===== config.mk =====
export PLATFORM = ihp-sg13g2
export DESIGN_NAME = fixed_mult_seq_flat
export DESIGN_NICKNAME = d
export VERILOG_FILES = /design/src/rtl/fixed_mult_seq_if.sv /design/src/rtl/fixed_mult_seq.sv /design/src/flat_wrapper.sv
export SDC_FILE = /design/constraint.sdc
export NUM_CORES = 1
export LEC_CHECK = 0
export BUFFER_PORTS_ARGS = -buffer_cell sg13g2_buf_2
export CAP_MARGIN = 20
export CORE_ASPECT_RATIO = 1.4
export CORE_UTILIZATION = 33
export DETAILED_ROUTE_END_ITERATION = 12
export SLEW_MARGIN = 20
export SYNTH_ARGS = -nofsm -noshare
export SYNTH_HDL_FRONTEND = slang
export SYNTH_SLANG_ARGS = --single-unit

===== constraint.sdc =====
create_clock -name clk -period 7.6 [get_ports clk]
set_clock_uncertainty 0.1 [all_clocks]
set_input_delay 1.52 -clock clk [delete_from_list [all_inputs] [get_ports clk]]
set_output_delay 1.52 -clock clk [all_outputs]
set_load 0.02 [all_outputs]

===== src/rtl/fixed_mult_seq_if.sv =====
// Operand/result handshake bundle for the sequential sign-magnitude multiplier.
// The master is the producer/consumer side; the slave is the multiplier itself.
interface fixed_mult_seq_if #(
   parameter int W = 17
);
   logic         in_valid;
   logic         in_ready;
   logic [W-1:0] a;
   logic [W-1:0] b;
   logic         out_valid;
   logic         out_ready;
   logic [W-1:0] ab;
   logic         clip_int;
   logic         clip_frac;

   modport master (
      output in_valid, a, b, out_ready,
      input  in_ready, out_valid, ab, clip_int, clip_frac
   );

   modport slave (
      input  in_valid, a, b, out_ready,
      output in_ready, out_valid, ab, clip_int, clip_frac
   );
endinterface


===== src/rtl/fixed_mult_seq.sv =====
// Shift-add sign-magnitude fixed-point multiplier, one multiplier bit per cycle,
// with optional round-half-up and registered saturation / precision-loss flags.
module fixed_mult_seq #(
   parameter int INT_W  = 8,
   parameter int FRAC_W = 8,
   parameter int ROUND  = 1
) (
   input  logic             clk,
   input  logic             rst_n,
   fixed_mult_seq_if.slave  bus
);
   localparam int M   = INT_W + FRAC_W;
   localparam int W   = M + 1;
   localparam int CW  = $clog2(M + 1);
   localparam int P_W = 2 * M;
   localparam int Q_W = M + INT_W;
   localparam int S_W = M + 1 + INT_W;

   typedef enum logic [1:0] {
      IDLE = 2'd0,
      BUSY = 2'd1,
      FIN  = 2'd2,
      DONE = 2'd3
   } state_t;

   state_t          state_reg,     state_next;
   logic [M-1:0]    mcand_reg,     mcand_next;
   logic [M-1:0]    mplier_reg,    mplier_next;
   logic            sign_reg,      sign_next;
   logic [P_W-1:0]  acc_reg,       acc_next;
   logic [CW-1:0]   cnt_reg,       cnt_next;
   logic [W-1:0]    ab_reg,        ab_next;
   logic            clip_int_reg,  clip_int_next;
   logic            clip_frac_reg, clip_frac_next;

   logic [P_W-1:0]  addend;
   logic [Q_W-1:0]  q;
   logic            rnd;
   logic [S_W-1:0]  m_sum;
   logic            sat;
   logic [M-1:0]    mag;

   assign addend = {{M{1'b0}}, mcand_reg} << cnt_reg;

   // Result path works on the wide sum so a rounding carry out of q cannot wrap.
   assign q     = acc_reg[P_W-1:FRAC_W];
   assign rnd   = (ROUND != 0) ? acc_reg[FRAC_W-1] : 1'b0;
   assign m_sum = {1'b0, q} + {{(S_W-1){1'b0}}, rnd};
   assign sat   = |m_sum[S_W-1:M];
   assign mag   = sat ? {M{1'b1}} : m_sum[M-1:0];

   always_comb begin
      state_next     = state_reg;
      mcand_next     = mcand_reg;
      mplier_next    = mplier_reg;
      sign_next      = sign_reg;
      acc_next       = acc_reg;
      cnt_next       = cnt_reg;
      ab_next        = ab_reg;
      clip_int_next  = clip_int_reg;
      clip_frac_next = clip_frac_reg;

      case (state_reg)
         IDLE: begin
            if (bus.in_valid) begin
               mcand_next  = bus.a[M-1:0];
               mplier_next = bus.b[M-1:0];
               sign_next   = bus.a[W-1] ^ bus.b[W-1];
               acc_next    = '0;
               cnt_next    = '0;
               state_next  = BUSY;
            end
         end
         BUSY: begin
            if (mplier_reg[0]) begin
               acc_next = acc_reg + addend;
            end
            mplier_next = mplier_reg >> 1;
            cnt_next    = cnt_reg + 1'b1;
            if (cnt_reg == CW'(M - 1)) begin
               state_next = FIN;
            end
         end
         FIN: begin
            // A zero magnitude always leaves with a positive sign.
            ab_next        = {sign_reg & (|mag), mag};
            clip_int_next  = sat;
            clip_frac_next = |acc_reg[FRAC_W-1:0];
            state_next     = DONE;
         end
         DONE: begin
            if (bus.out_ready) begin
               state_next = IDLE;
            end
         end
         default: state_next = IDLE;
      endcase
   end

   always_ff @(posedge clk or negedge rst_n) begin
      if (!rst_n) begin
         state_reg     <= IDLE;
         mcand_reg     <= '0;
         mplier_reg    <= '0;
         sign_reg      <= 1'b0;
         acc_reg       <= '0;
         cnt_reg       <= '0;
         ab_reg        <= '0;
         clip_int_reg  <= 1'b0;
         clip_frac_reg <= 1'b0;
      end else begin
         state_reg     <= state_next;
         mcand_reg     <= mcand_next;
         mplier_reg    <= mplier_next;
         sign_reg      <= sign_next;
         acc_reg       <= acc_next;
         cnt_reg       <= cnt_next;
         ab_reg        <= ab_next;
         clip_int_reg  <= clip_int_next;
         clip_frac_reg <= clip_frac_next;
      end
   end

   assign bus.in_ready  = (state_reg == IDLE);
   assign bus.out_valid = (state_reg == DONE);
   assign bus.ab        = ab_reg;
   assign bus.clip_int  = clip_int_reg;
   assign bus.clip_frac = clip_frac_reg;
endmodule


===== src/flat_wrapper.sv =====
// flat-port wrapper written by rule: the top's interface ports become plain ports
module fixed_mult_seq_flat 
#(
   parameter int INT_W  = 8,
   parameter int FRAC_W = 8,
   parameter int ROUND  = 1
)
  (clk, rst_n, bus_in_valid, bus_a, bus_b, bus_out_ready, bus_in_ready, bus_out_valid, bus_ab, bus_clip_int, bus_clip_frac);
  fixed_mult_seq_if #(.W(17)) bus_i ();
  input  logic clk;
  input  logic rst_n;
  input wire logic [$bits(bus_i.in_valid)-1:0] bus_in_valid;
  input wire logic [$bits(bus_i.a)-1:0] bus_a;
  input wire logic [$bits(bus_i.b)-1:0] bus_b;
  input wire logic [$bits(bus_i.out_ready)-1:0] bus_out_ready;
  output wire logic [$bits(bus_i.in_ready)-1:0] bus_in_ready;
  output wire logic [$bits(bus_i.out_valid)-1:0] bus_out_valid;
  output wire logic [$bits(bus_i.ab)-1:0] bus_ab;
  output wire logic [$bits(bus_i.clip_int)-1:0] bus_clip_int;
  output wire logic [$bits(bus_i.clip_frac)-1:0] bus_clip_frac;
  assign bus_i.in_valid = bus_in_valid;
  assign bus_i.a = bus_a;
  assign bus_i.b = bus_b;
  assign bus_i.out_ready = bus_out_ready;
  assign bus_in_ready = bus_i.in_ready;
  assign bus_out_valid = bus_i.out_valid;
  assign bus_ab = bus_i.ab;
  assign bus_clip_int = bus_i.clip_int;
  assign bus_clip_frac = bus_i.clip_frac;
  fixed_mult_seq #(.INT_W(INT_W), .FRAC_W(FRAC_W), .ROUND(ROUND)) u_core (.clk(clk), .rst_n(rst_n), .bus(bus_i));
endmodule

# [Yosys cells after proc, flatten, opt, wreduce, memory -nomap -nowiden]
# Index checks and enable logic that the tools add are counted.
[totals] register_bits=91 mem_count=0 mem_bits_ro=0 elab_cells=44 output_inout_bits=21 inputBits=38 latch_bits=0 ram_bits=0
[classes] n_shift=1 eq_ne=8 reduce_logical=9 order_cmp=0 muxes=12 multipliers=0 bitwise=2 add_sub_neg=3 n_div=0
[ops] operator="2-to-1 mux 32 bit" count=2
[ops] operator="case mux 32 bit (2 select lines)" count=1
[ops] operator="adder 32 bit" count=1
[ops] operator="2-to-1 mux 16 bit" count=2
[ops] operator="case mux 16 bit (2 select lines)" count=1
[ops] operator="left shift 16 x 5 -> 32 bit" count=1
[ops] operator="adder 24 x 1 -> 25 bit" count=1
[ops] operator="OR reduction 16 bit" count=1
[ops] operator="case mux 5 bit (2 select lines)" count=1
[ops] operator="OR reduction 9 bit" count=1
[ops] operator="case mux 2 bit (4 select lines)" count=1
[ops] operator="OR reduction 8 bit" count=1
[ops] operator="2-to-1 mux 2 bit" count=3
[ops] operator="AND reduction 3 bit" count=2
[ops] operator="adder 5 x 1 -> 5 bit (second input constant)" count=1
[ops] operator="== test 5 x 4 -> 1 bit (second input constant)" count=1
[ops] operator="2-to-1 mux 5 bit" count=1
[ops] operator="== test 2 bit (second input constant)" count=2
[ops] operator="inequality test 2 x 1 -> 1 bit (second input constant)" count=2
[ops] operator="inequality test 2 bit (second input constant)" count=2
[ops] operator="AND reduction 2 bit" count=2
[ops] operator="== test 2 x 1 -> 1 bit (second input constant)" count=1
[ops] operator="zero test 2 bit" count=1
[ops] operator="nonzero test 2 bit" count=1
[ops] operator="2 further kinds" count=2

# [Depth between registers and ports, before layout]
# Gate-level depths: netlist of run 1.
[logic_depth] ltp_word=5 depth_mapped=21 mapped_depth_nobuf=15

# [Least setup slack after synthesis of run 1]
# No wires, ideal clock.
[synth_timing] path_type="register to register" startpoint="register u_core.cnt_reg[0]" endpoint="register u_core.acc_reg[31]" path_slack_ps=5032 synth_period_minus_slack_ps=2568 required_time_ps=7379 arrival_time_ps=2347 stages_incl_launch_ff=19 setup_ps=121 path_buffers=3 cell_sequence="dfrbpq_1 -> buf_16 -> mux2_1 -> buf_4 -> and2_1 -> or4_1 -> a221oi_1 -> o21ai_1 -> a221oi_1 -> or2_1 -> o21ai_1 -> or3_2 -> nand4_1 -> nand4_1 -> nand3_1 -> buf_2 -> mux2_1 -> a22oi_1 -> nand2b_1"
[synth_between] elab_chain_cells=4
[synth_lines] item="from (decl)" line="fixed_mult_seq.sv:31" source="logic [CW-1:0] cnt_reg, cnt_next;"
[synth_lines] item="from (signal assigned)" line="fixed_mult_seq.sv:117" source="cnt_reg <= cnt_next;"
[synth_lines] item="left shift 16 x 5 -> 32 bit" line="fixed_mult_seq.sv:43" source="assign addend = {{M{1'b0}}, mcand_reg} << cnt_reg;"
[synth_lines] item="adder 32 bit" line="fixed_mult_seq.sv:76" source="acc_next = acc_reg + addend;"
[synth_lines] item="2-to-1 mux 32 bit" line="fixed_mult_seq.sv:75" source="if (mplier_reg[0]) begin"
[synth_lines] item="case mux 32 bit (2 select lines)" line="fixed_mult_seq.sv:63" source="case (state_reg)"
[synth_lines] item="to (signal assigned)" line="fixed_mult_seq.sv:116" source="acc_reg <= acc_next;"
[synth_lines] item="to (decl)" line="fixed_mult_seq.sv:30" source="logic [P_W-1:0] acc_reg, acc_next;"
# Every way passes these cells. The select of a mux whose other input is x is not followed.
# A chain may end at the register's enable or synchronous reset.

# [Worst setup path after layout of run 1]
[layout_timing] startpoint="register u_core.cnt_reg[0]" endpoint="register u_core.acc_reg[29]"
# Same word-level chain as after synthesis.

==> results of run 1 <==
## cell type report
type	count	area, µm²
inverter	69	382.8
clock buffer	17	749.3
sequential	91	4458
multi-input combinational	682	7564
timing repair buffer	138	1107
clock inverter	5	27.22
fill	2574	25200
## how the worst min path moves through the flow
stage / start / slack [ns] / end
after floorplan: u_core.mplier_reg[10]$_DFFE_PN0P_ / 0.16 / u_core.mplier_reg[10]$_DFFE_PN0P_
after global placement: u_core.mplier_reg[7]$_DFFE_PN0P_ / 0.17 / u_core.mplier_reg[7]$_DFFE_PN0P_
after detailed placement: u_core.bus.ab[16]$_DFFE_PN0P_ / 0.18 / u_core.bus.ab[16]$_DFFE_PN0P_
after CTS: u_core.mplier_reg[8]$_DFFE_PN0P_ / 0.19 / u_core.mplier_reg[8]$_DFFE_PN0P_
after global routing: u_core.mplier_reg[14]$_DFFE_PN0P_ / 0.20 / u_core.mplier_reg[14]$_DFFE_PN0P_
final: u_core.mplier_reg[14]$_DFFE_PN0P_ / 0.18 / u_core.mplier_reg[14]$_DFFE_PN0P_
## worst max-delay path, delay by kind of cell, from the launching register on
family                 cells  cell delay, ns
AO/OA/AOI/OAI              4            0.50
AND/OR/NAND/NOR            8            1.22
XOR/XNOR                   1            0.16
buffers and inverters      4            0.80
flip-flops                 1            0.23
multiplexers               1            0.34
## cells by family (layout without fill, tap and decap cells)
| group | Yosys count | count (layout) |
|---|---|---|
| AOI/OAI and AO/OA | 243 | 243 |
| DFF | 91 | 91 |
| and+or+nand+nor | 324 | 324 |
| muxes | 74 | 74 |
| buffers and inverters | 152 | 229 |
| xor gates and xnor gates | 41 | 41 |
## power by group through the flow
| stage | logic (mW) | registers (mW) | clock network [mW] |
|---|---|---|---|
| after global placement | 1.24 | 0.961 | 0 |
| after global routing | 1.40 | 0.978 | 0.499 |
| after CTS | 1.26 | 0.959 | 0.480 |
| final | 1.27 | 0.957 | 0.471 |
| after detailed placement | 1.26 | 0.964 | 0 |
| after floorplan | 1.09 | 0.895 | 0 |
## routing by layer
metal	part of all wire	GRT usage	vias to the layer above
Metal1	-	-	3447
Metal5	0	0	-
Metal3	0.43	0.1011	173
Metal2	0.52	0.1637	2970
Metal4	0.049	0.004195	0
## per-stage QoR
stage / power [mW] / area [µm²]
floorplan: 1.987 / 13230
global placement: 2.197 / 13510
detailed placement: 2.220 / 13510
CTS: 2.699 / 14290
global route: 2.877 / 14290
finish: 2.694 / 14290
## cell usage in the layout (no fill, tap or decap), drive strengths merged, types with 14 or more instances in the layout
cell type	count
a21o	21
a21oi	64
a22oi	49
and2	29
buf	155
dfrbpq	91
inv	74
mux2	59
mux4	15
nand2	88
nand2b	14
nand3	30
nor2	50
nor2b	29
nor3	17
o21ai	100
xnor2	34
==> flow_metrics.tcl, run 1 <==
set metrics [dict create \
    outcome "finished with violations" \
    violations "max-fanout violations" \
    yosysUniqueCellTypes 37 \
    yosys_warnings 1 \
    cts_tree "done" \
    overflow 0 \
    die-area_um2 55510 \
    crit_slowest_cell "mux4_1" \
    std_cell_rows 62 \
    drtAntennaViolNets 0 \
    grt_pass1_vias 6604 \
    leakagePower_nw 1637 \
    fin_util 0.3619 \
    power_frac_clock 0.175 \
    grt_start_max_net_pins 17 \
    peakVddDrop_v 0.009572 \
    synthTopCellsByArea "dfrbpq_1 34%, mux2_1 8.1%, o21ai_1 6.9%" \
    whs_path_depth 2 \
    core_area_um2 39490 \
    synth-seq-cells 91 \
    start_util 0.3349 \
    seq_power_share 0.355 \
    root_buffer "buf_8" \
    power.switching_mw 0.9799 \
    wirelength_mm 26.42 \
    crit_path_start "u_core.cnt_reg[0]$_DFFE_PN0P_" \
    die_y_um 271.9 \
    max_slew.worst_pin.slew_ns 0.5402 \
    slowest_delay_ns 0.34 \
    synthMuxAreaShare 0.1242 \
    regToRegSetupSlack_ns 4.13 \
    pwr-share-comb 0.470 \
    netlist_area_um2 13230 \
    stdcell_count 1002 \
    path_cells "buf_1, buf_1, buf_1, buf_1, mux4_1, and4_1, or4_1, a21oi_1, and2_1, nand2_2, o21ai_1, or3_2, nand4_1, nand4_1, nand3_1, xnor2_1, o21ai_1, a21o_1" \
    postCtsSetupRepairBufs 0 \
    period_share 0.4561 \
    routedWlPerCell_um 26.37 \
    crit_arrival_ns 3.55 \
    clk_latency_ns 0.30 \
    viasPerCell 6.577 \
    grt_usage 0.06539 \
    setup.worst_path.end "u_core.acc_reg[29]$_DFFE_PN0P_" \
    crit_type "reg -> reg" \
    drv_fanout 1 \
    wl_metal3_mm 11.43 \
    yosys.area_share.simple 0.2187 \
    synth_comb_area_leader "simple AND/OR/NAND/NOR gates" \
    post_cts_resized 0 \
    nNetsFinal 1037 \
    metal2Wirelength_mm 13.69 \
    period_minus_slack_ns 3.467 \
    dp_hpwl_mm 21.22 \
    drc 0 \
    grt_setup_unrepaired "false" \
    gp_congestion 0.4885 \
    ys_top_cells_by_count "100 x o21ai_1, 91 x dfrbpq_1, 86 x nand2_1, 65 x inv_1, 61 x a21oi_1" \
    cts_buffers 17 \
    clkTransAtPathRegs_ns 0.03 \
    syn_nets 963 \
    synthCells 925 \
    antenna_cells 0 \
    synth.avg_cell_area_um2 14.30 \
    ctsHoldBuffers 0 \
    grt_pass1_wl_mm 42.39 \
    fmax_ghz 0.2885 \
    layout-area-overhead-vs-synth_pct 8.040 \
    antenna_found_initial 0 \
    cp-start-kind "flop" \
    setup_viol 0 \
    layout-drive-gt1-share 0.08882 \
    die_w_um 204.2 \
    cp_max_fo 8 \
    r2r_cells 18 \
    drv_slew 0 \
    crit_path_frequent_cell "buf_1" \
    p_per_area_nw_per_um2 188.6 \
    drt_iter0_drc 374 \
    dr.pass1.iters 4 \
    cts.sinks 91 \
    ios 59 \
    synth_ff_type "dfrbpq_1" \
    swShare 0.3637 \
    dp_cells 980 \
    slew_headroom 0.7846 \
    cts_buffer_depth 2 \
    portBuffers 58 \
    crit_required_ns 7.68 \
    worst_hold_slack_ns 0.1830 \
    largest_register_ff_count 32 \
    intPower_mw 1.713 \
    wl_metal4_mm 1.295 \
    synth_compound_area_frac 0.1840 \
    min_path_type "reg -> reg" \
    synth_top_area_cell "dfrbpq_1" \
    dp_slack_ns 4.188 \
    setup_slack_ns 4.133 \
    final.setup.tns_ns 0 \
    rr_endpoint "u_core.acc_reg[29]$_DFFE_PN0P_" \
    ys_seq_area_frac 0.3371 \
    maxCapViolations 0 \
    reg2reg_from "u_core.cnt_reg[0]$_DFFE_PN0P_" \
    htree_levels 4 \
    vias 6590 \
    taps 0 \
    synth_top_area_share 0.3371 \
    synth_most_common_cell "o21ai_1" \
    synth_xor_xnor_area_share 0.04501 \
    end_kind "flop" \
    hold_viol_final 0 \
]
Power figures use the tool's default switching activity.
==> run 2, diff against run 1 <==
- clock period: 7.6 -> 3.25 ns (I/O delays scaled with it)
==> run 2 against run 1 <==
The run still ends with max-fanout violations unresolved. Maximum frequency rose by 14%. Hold slack lost 0.0010 ns. Register-to-register slack got worse by 3.9 ns. Global-route usage barely moved. Largest cell class unchanged.
==> flow_metrics.tcl, run 2 (synthesis gave the netlist of run 1 again) <==
set metrics [dict create \
    outcome "finished with violations" \
    violations "max-fanout violations" \
    nFillCells 2577 \
    root_buffer "buf_8" \
    path_cells "buf_2, mux2_1, mux4_1, and4_1, or4_1, a21oi_1, and2_1, nand2_2, o21ai_1, or3_2, nand4_1, nand4_1, nand4_1, and3_1, nor4_1, a21o_1" \
    end_kind "flop" \
    crit_required_ns 3.33 \
    cts.sinks 91 \
    clk_latency_ns 0.30 \
    cts_buffer_depth 2 \
    wirelength_mm 26.77 \
    seqCellArea_um2 4458 \
    drv_slew 0 \
    crit_slowest_cell "dfrbpq_1" \
    final.setup.tns_ns 0 \
    largest_register_ff_count 32 \
    fmax_ghz 0.3275 \
    crit_path_frequent_cell "nand4_1" \
    min_path_type "reg -> reg" \
    final_common_cell "o21ai_1" \
    drc 0 \
    cp_max_fo 8 \
    hold_viol_final 0 \
    die_y_um 271.9 \
    swShare 0.3638 \
    peakVddDrop_v 0.007004 \
    period_share 0.9394 \
    crit_arrival_ns 3.13 \
    p_per_area_nw_per_um2 440.5 \
    multi_input_area_um2 7564 \
    dp_hpwl_mm 21.43 \
    gp_congestion 0.4887 \
    std_cell_rows 62 \
    setup_slack_ns 0.1969 \
    cts_tree "done" \
    cts_buffers 17 \
    fin_util 0.3653 \
    drt_iter0_drc 351 \
    layout-area-overhead-vs-synth_pct 9.069 \
    grt_setup_unrepaired "false" \
    grt_start_max_net_pins 17 \
    clkTransAtPathRegs_ns 0.03 \
    maxCapViolations 0 \
    portBuffers 58 \
    power_frac_clock 0.174 \
    power_mw 6.354 \
    seq_power_share 0.354 \
    antenna_found_initial 0 \
    start_util 0.3349 \
    taps 0 \
    overflow 0 \
    max_slew.worst_pin.slew_ns 0.4271 \
    leakagePower_nw 1631 \
    dp_slack_ns 0.2371 \
    dr.pass1.iters 4 \
    grt_pass1_vias 6554 \
    period_minus_slack_ns 3.053 \
    grt_usage 0.06549 \
    drtAntennaViolNets 0 \
    layout-drive-gt1-share 0.09655 \
    grt_pass1_wl_mm 42.31 \
    layout_common_cells "100 x o21ai_1, 91 x dfrbpq_1, 86 x nand2_1" \
    power.switching_mw 2.311 \
    setup_viol 0 \
    slowest_delay_ns 0.29 \
    intPower_mw 4.041 \
    die-area_um2 55510 \
    core_area_um2 39490 \
    antenna_cells 0 \
    routedWlPerCell_um 26.37 \
    drv_fanout 1 \
    crit_type "reg -> reg" \
    vias 6649 \
    slew_headroom 0.8297 \
    ios 59 \
    cp-start-kind "flop" \
    nNetsFinal 1050 \
    viasPerCell 6.551 \
    die_w_um 204.2 \
    pwr-share-comb 0.472 \
    htree_levels 4 \
]
==> run 2: power by group through the flow <==
stage	combinational (mW)	sequential, mW	clock [mW]
finish	3.00	2.25	1.10
global route	3.31	2.30	1.17
CTS	2.98	2.25	1.13
detailed placement	2.97	2.27	0
global placement	2.92	2.26	0
floorplan	2.55	2.09	0
==> run 2: timing repair <==
item                                   in CTS  in global routing
hold buffers                                0                  0
endpoints found under the hold margin       0                  0
setup endpoints to repair                   0                  1
resized for setup                           0                  0
setup buffers                               0                  2
==> run 2: per-stage QoR <==
stage | area (µm²) | std cells | hold slack [ns]
finish | 14420 | 1015 | 0.1819
global placement | 13630 | 991 | 0.1726
global route | 14420 | 1015 | 0.2025
detailed placement | 13630 | 991 | 0.1769
CTS | 14400 | 1013 | 0.1857
floorplan | 13230 | 925 | 0.1633
==> run 2: final timing paths <==
check                                            startpoint                               end  slack, ns  depth (start not counted)
min reg2reg                u_core.mplier_reg[3]$_DFFE_PN0P_  u_core.mplier_reg[3]$_DFFE_PN0P_       0.18                          2
max                           u_core.cnt_reg[2]$_DFFE_PN0P_    u_core.acc_reg[30]$_DFFE_PN0P_       0.20                         16
min                        u_core.mplier_reg[3]$_DFFE_PN0P_  u_core.mplier_reg[3]$_DFFE_PN0P_       0.18                          2
max in group asynchronous                             rst_n  u_core.mcand_reg[12]$_DFFE_PN0P_       1.78                          4
max reg2reg                   u_core.cnt_reg[2]$_DFFE_PN0P_    u_core.acc_reg[30]$_DFFE_PN0P_       0.20                         16
min in group asynchronous                             rst_n   u_core.state_reg[1]$_DFFE_PN0P_       0.53                          1
==> run 2: layout make-up <==
class	count	area share
Multi-Input combinational cell	682	0.5244
Sequential cell	91	0.3091
Timing Repair Buffer	151	0.08616
Clock buffer	17	0.05195
Inverter	69	0.02654
Clock inverter	5	0.001887
==> run 2: worst max-delay path, delay by kind of cell, from the launching register on <==
family,cells,cell delay (ns)
buffers and inverters,1,0.18
AO/OA/AOI/OAI,3,0.38
flip-flops,1,0.29
multiplexers,2,0.47
AND/OR/NAND/NOR,10,1.50
==> run 2: layer usage <==
layer,vias to the layer above,wire (µm),track usage
Metal3,187,11310,0.09841
Metal1,3476,-,-
Metal2,2986,14300,0.1686
Metal5,-,0,0
Metal4,0,1159,0.003227
==> run 3, diff against run 2 <==
- PLACE_DENSITY_LB_ADDON: default -> 0.08
==> run 3 against run 2 <==
The run still ends with max-fanout violations unresolved. First-iteration DRC count up 16%. Global-route usage up 0.88 points. Cell count up 1.4%. Non-clock buffer count up 14. Maximum frequency down 0.96%. Combinational power up 3%. Worst setup slack worse by 0.030 ns. Register-to-register slack worse by 0.03 ns. Sequential power about the same. Sequential cell count unchanged. Clock power about the same. Sequential share of layout area down 0.24 points. Highest routed layer is now Metal5.
==> flow_metrics.tcl, run 3 (synthesis gave the netlist of run 1 again) <==
set metrics [dict create \
    period_minus_slack_ns 3.083 \
    hold_viol_final 0 \
    gp_congestion 0.4856 \
    antenna_found_initial 0 \
    dp_cells 997 \
    std_cell_rows 62 \
    setup_slack_ns 0.1672 \
    largest_register_ff_count 32 \
    worst_hold_slack_ns 0.1846 \
    fin_util 0.3683 \
    layout-area-overhead-vs-synth_pct 9.960 \
    root_buffer "buf_8" \
    grt_pass1_vias 6858 \
    vias 6736 \
    wirelength_mm 30.01 \
    grt_usage 0.07425 \
    dp_hpwl_mm 24.32 \
    maxCapViolations 0 \
    routedWlPerCell_um 29.17 \
    setup.worst_path.end "u_core.acc_reg[24]$_DFFE_PN0P_" \
    start_util 0.3349 \
    cts_buffer_depth 2 \
    min_path_type "reg -> reg" \
    die_w_um 204.2 \
    grt_start_max_net_pins 17 \
    cts_buffers 17 \
    max_slew.worst_pin.slew_ns 0.4640 \
    final_common_cell "o21ai_1" \
    core_area_um2 39490 \
    regToRegSetupSlack_ns 0.17 \
    final_cell_area_um2 14540 \
    p_per_area_nw_per_um2 444.3 \
    taps 0 \
    ios 59 \
    crit_required_ns 3.34 \
    cts.sinks 91 \
    viasPerCell 6.546 \
    cp_max_fo 7 \
    peakVddDrop_v 0.005678 \
    htree_levels 4 \
    layout_common_cells "100 x o21ai_1, 94 x buf_1, 90 x dfrbpq_1" \
    die_y_um 271.9 \
    violations "max-fanout violations" \
    crit_type "reg -> reg" \
    portBuffers 58 \
    outcome "finished with violations" \
    clk_latency_ns 0.30 \
    r2r_cells 18 \
    grt_pass1_wl_mm 46.64 \
    rr_endpoint "u_core.acc_reg[24]$_DFFE_PN0P_" \
    antenna_cells 0 \
    setup_viol 0 \
    path_cells "buf_1, mux2_2, and2_1, or4_1, a221oi_1, o21ai_1, buf_1, a221oi_1, or2_1, o21ai_1, buf_1, o21ai_1, nand3_1, a21o_1, a21oi_2, xor2_1, and3_1, a21o_1" \
    dr.pass1.iters 4 \
    leakagePower_nw 1617 \
    layout-drive-gt1-share 0.1020 \
    period_share 0.9486 \
    seqCellArea_um2 4460 \
    drv_fanout 1 \
    dp_slack_ns 0.1428 \
    reg2reg_from "u_core.cnt_reg[0]$_DFFE_PN0P_" \
    crit_path_start "u_core.cnt_reg[0]$_DFFE_PN0P_" \
    crit_slowest_cell "mux2_2" \
    drt_iter0_drc 408 \
    die-area_um2 55510 \
    drtAntennaViolNets 0 \
    drc 0 \
    placed_cell_area_um2 13670 \
    drv_slew 0 \
    slowest_delay_ns 0.25 \
    clkTransAtPathRegs_ns 0.03 \
    multi_input_area_um2 7571 \
    stdcell_count 1029 \
    cts_tree "done" \
    cp-start-kind "flop" \
    fmax_ghz 0.3244 \
    nNetsFinal 1064 \
    crit_arrival_ns 3.17 \
    overflow 0 \
    end_kind "flop" \
    slew_headroom 0.8149 \
    nFillCells 2618 \
]
run 3: cell types whose count changed in the layout (fill, tap and decap cells not counted), sizes merged:
| cell | delta |
|---|---|
| buf | +14 |
run 3: cell type report:
type	count	share of cell area
inverter	69	0.02633
multi-input combinational	682	0.5206
timing repair buffer	165	0.09295
clock buffer	17	0.05153
sequential	91	0.3067
clock inverter	5	0.001871
run 3: worst min-delay path by stage:
stage	start	to	slack [ns]	cells past startpoint
3_5_place_dp	u_core.bus.ab[16]$_DFFE_PN0P_	u_core.bus.ab[16]$_DFFE_PN0P_	0.18	2
4_1_cts	u_core.mplier_reg[4]$_DFFE_PN0P_	u_core.mplier_reg[4]$_DFFE_PN0P_	0.19	2
6_report	u_core.bus.ab[16]$_DFFE_PN0P_	u_core.bus.ab[16]$_DFFE_PN0P_	0.18	2
3_3_place_gp	u_core.mplier_reg[4]$_DFFE_PN0P_	u_core.mplier_reg[4]$_DFFE_PN0P_	0.17	2
5_1_grt	u_core.bus.ab[16]$_DFFE_PN0P_	u_core.bus.ab[16]$_DFFE_PN0P_	0.20	2
2_1_floorplan	u_core.mplier_reg[10]$_DFFE_PN0P_	u_core.mplier_reg[10]$_DFFE_PN0P_	0.16	2
run 3: timing repair:
item,CTS,global route
setup endpoints to repair,0,6
hold buffers,0,0
setup buffers,0,10
gates resized for setup,0,5
run 3: critical path: cells and delay by family (launching register included):
family	cells	cell delay [ns]
xor gates and xnor gates	1	0.14
buffers and inverters	3	0.34
AOI/OAI and AO/OA	8	1.19
DFF	1	0.24
and+or+nand+nor	5	0.72
muxes	1	0.25
run 3: where the power goes:
| group | switching, mW | total, mW | internal, mW |
|---|---|---|---|
| Combinational | 1.74 | 3.08 | 1.34 |
| Sequential | 0.280 | 2.26 | 1.98 |
| Clock | 0.376 | 1.12 | 0.742 |
| Total | 2.40 | 6.46 | 4.06 |
run 3: per-layer routing:
layer	vias to the layer above	GRT usage	routed length [µm]
Metal1	3519	-	-
Metal2	3077	0.1983	16870
Metal3	138	0.1079	12200
Metal4	2	0.001371	945
Metal5	-	0	3
run 3: through the flow:
stage	setup TNS (ns)	power [mW]
3_5_place_dp	0	5.355
3_3_place_gp	0	5.356
6_report	0	6.462
2_1_floorplan	0	4.647
5_1_grt	-0.01981	6.938
4_1_cts	0	6.497
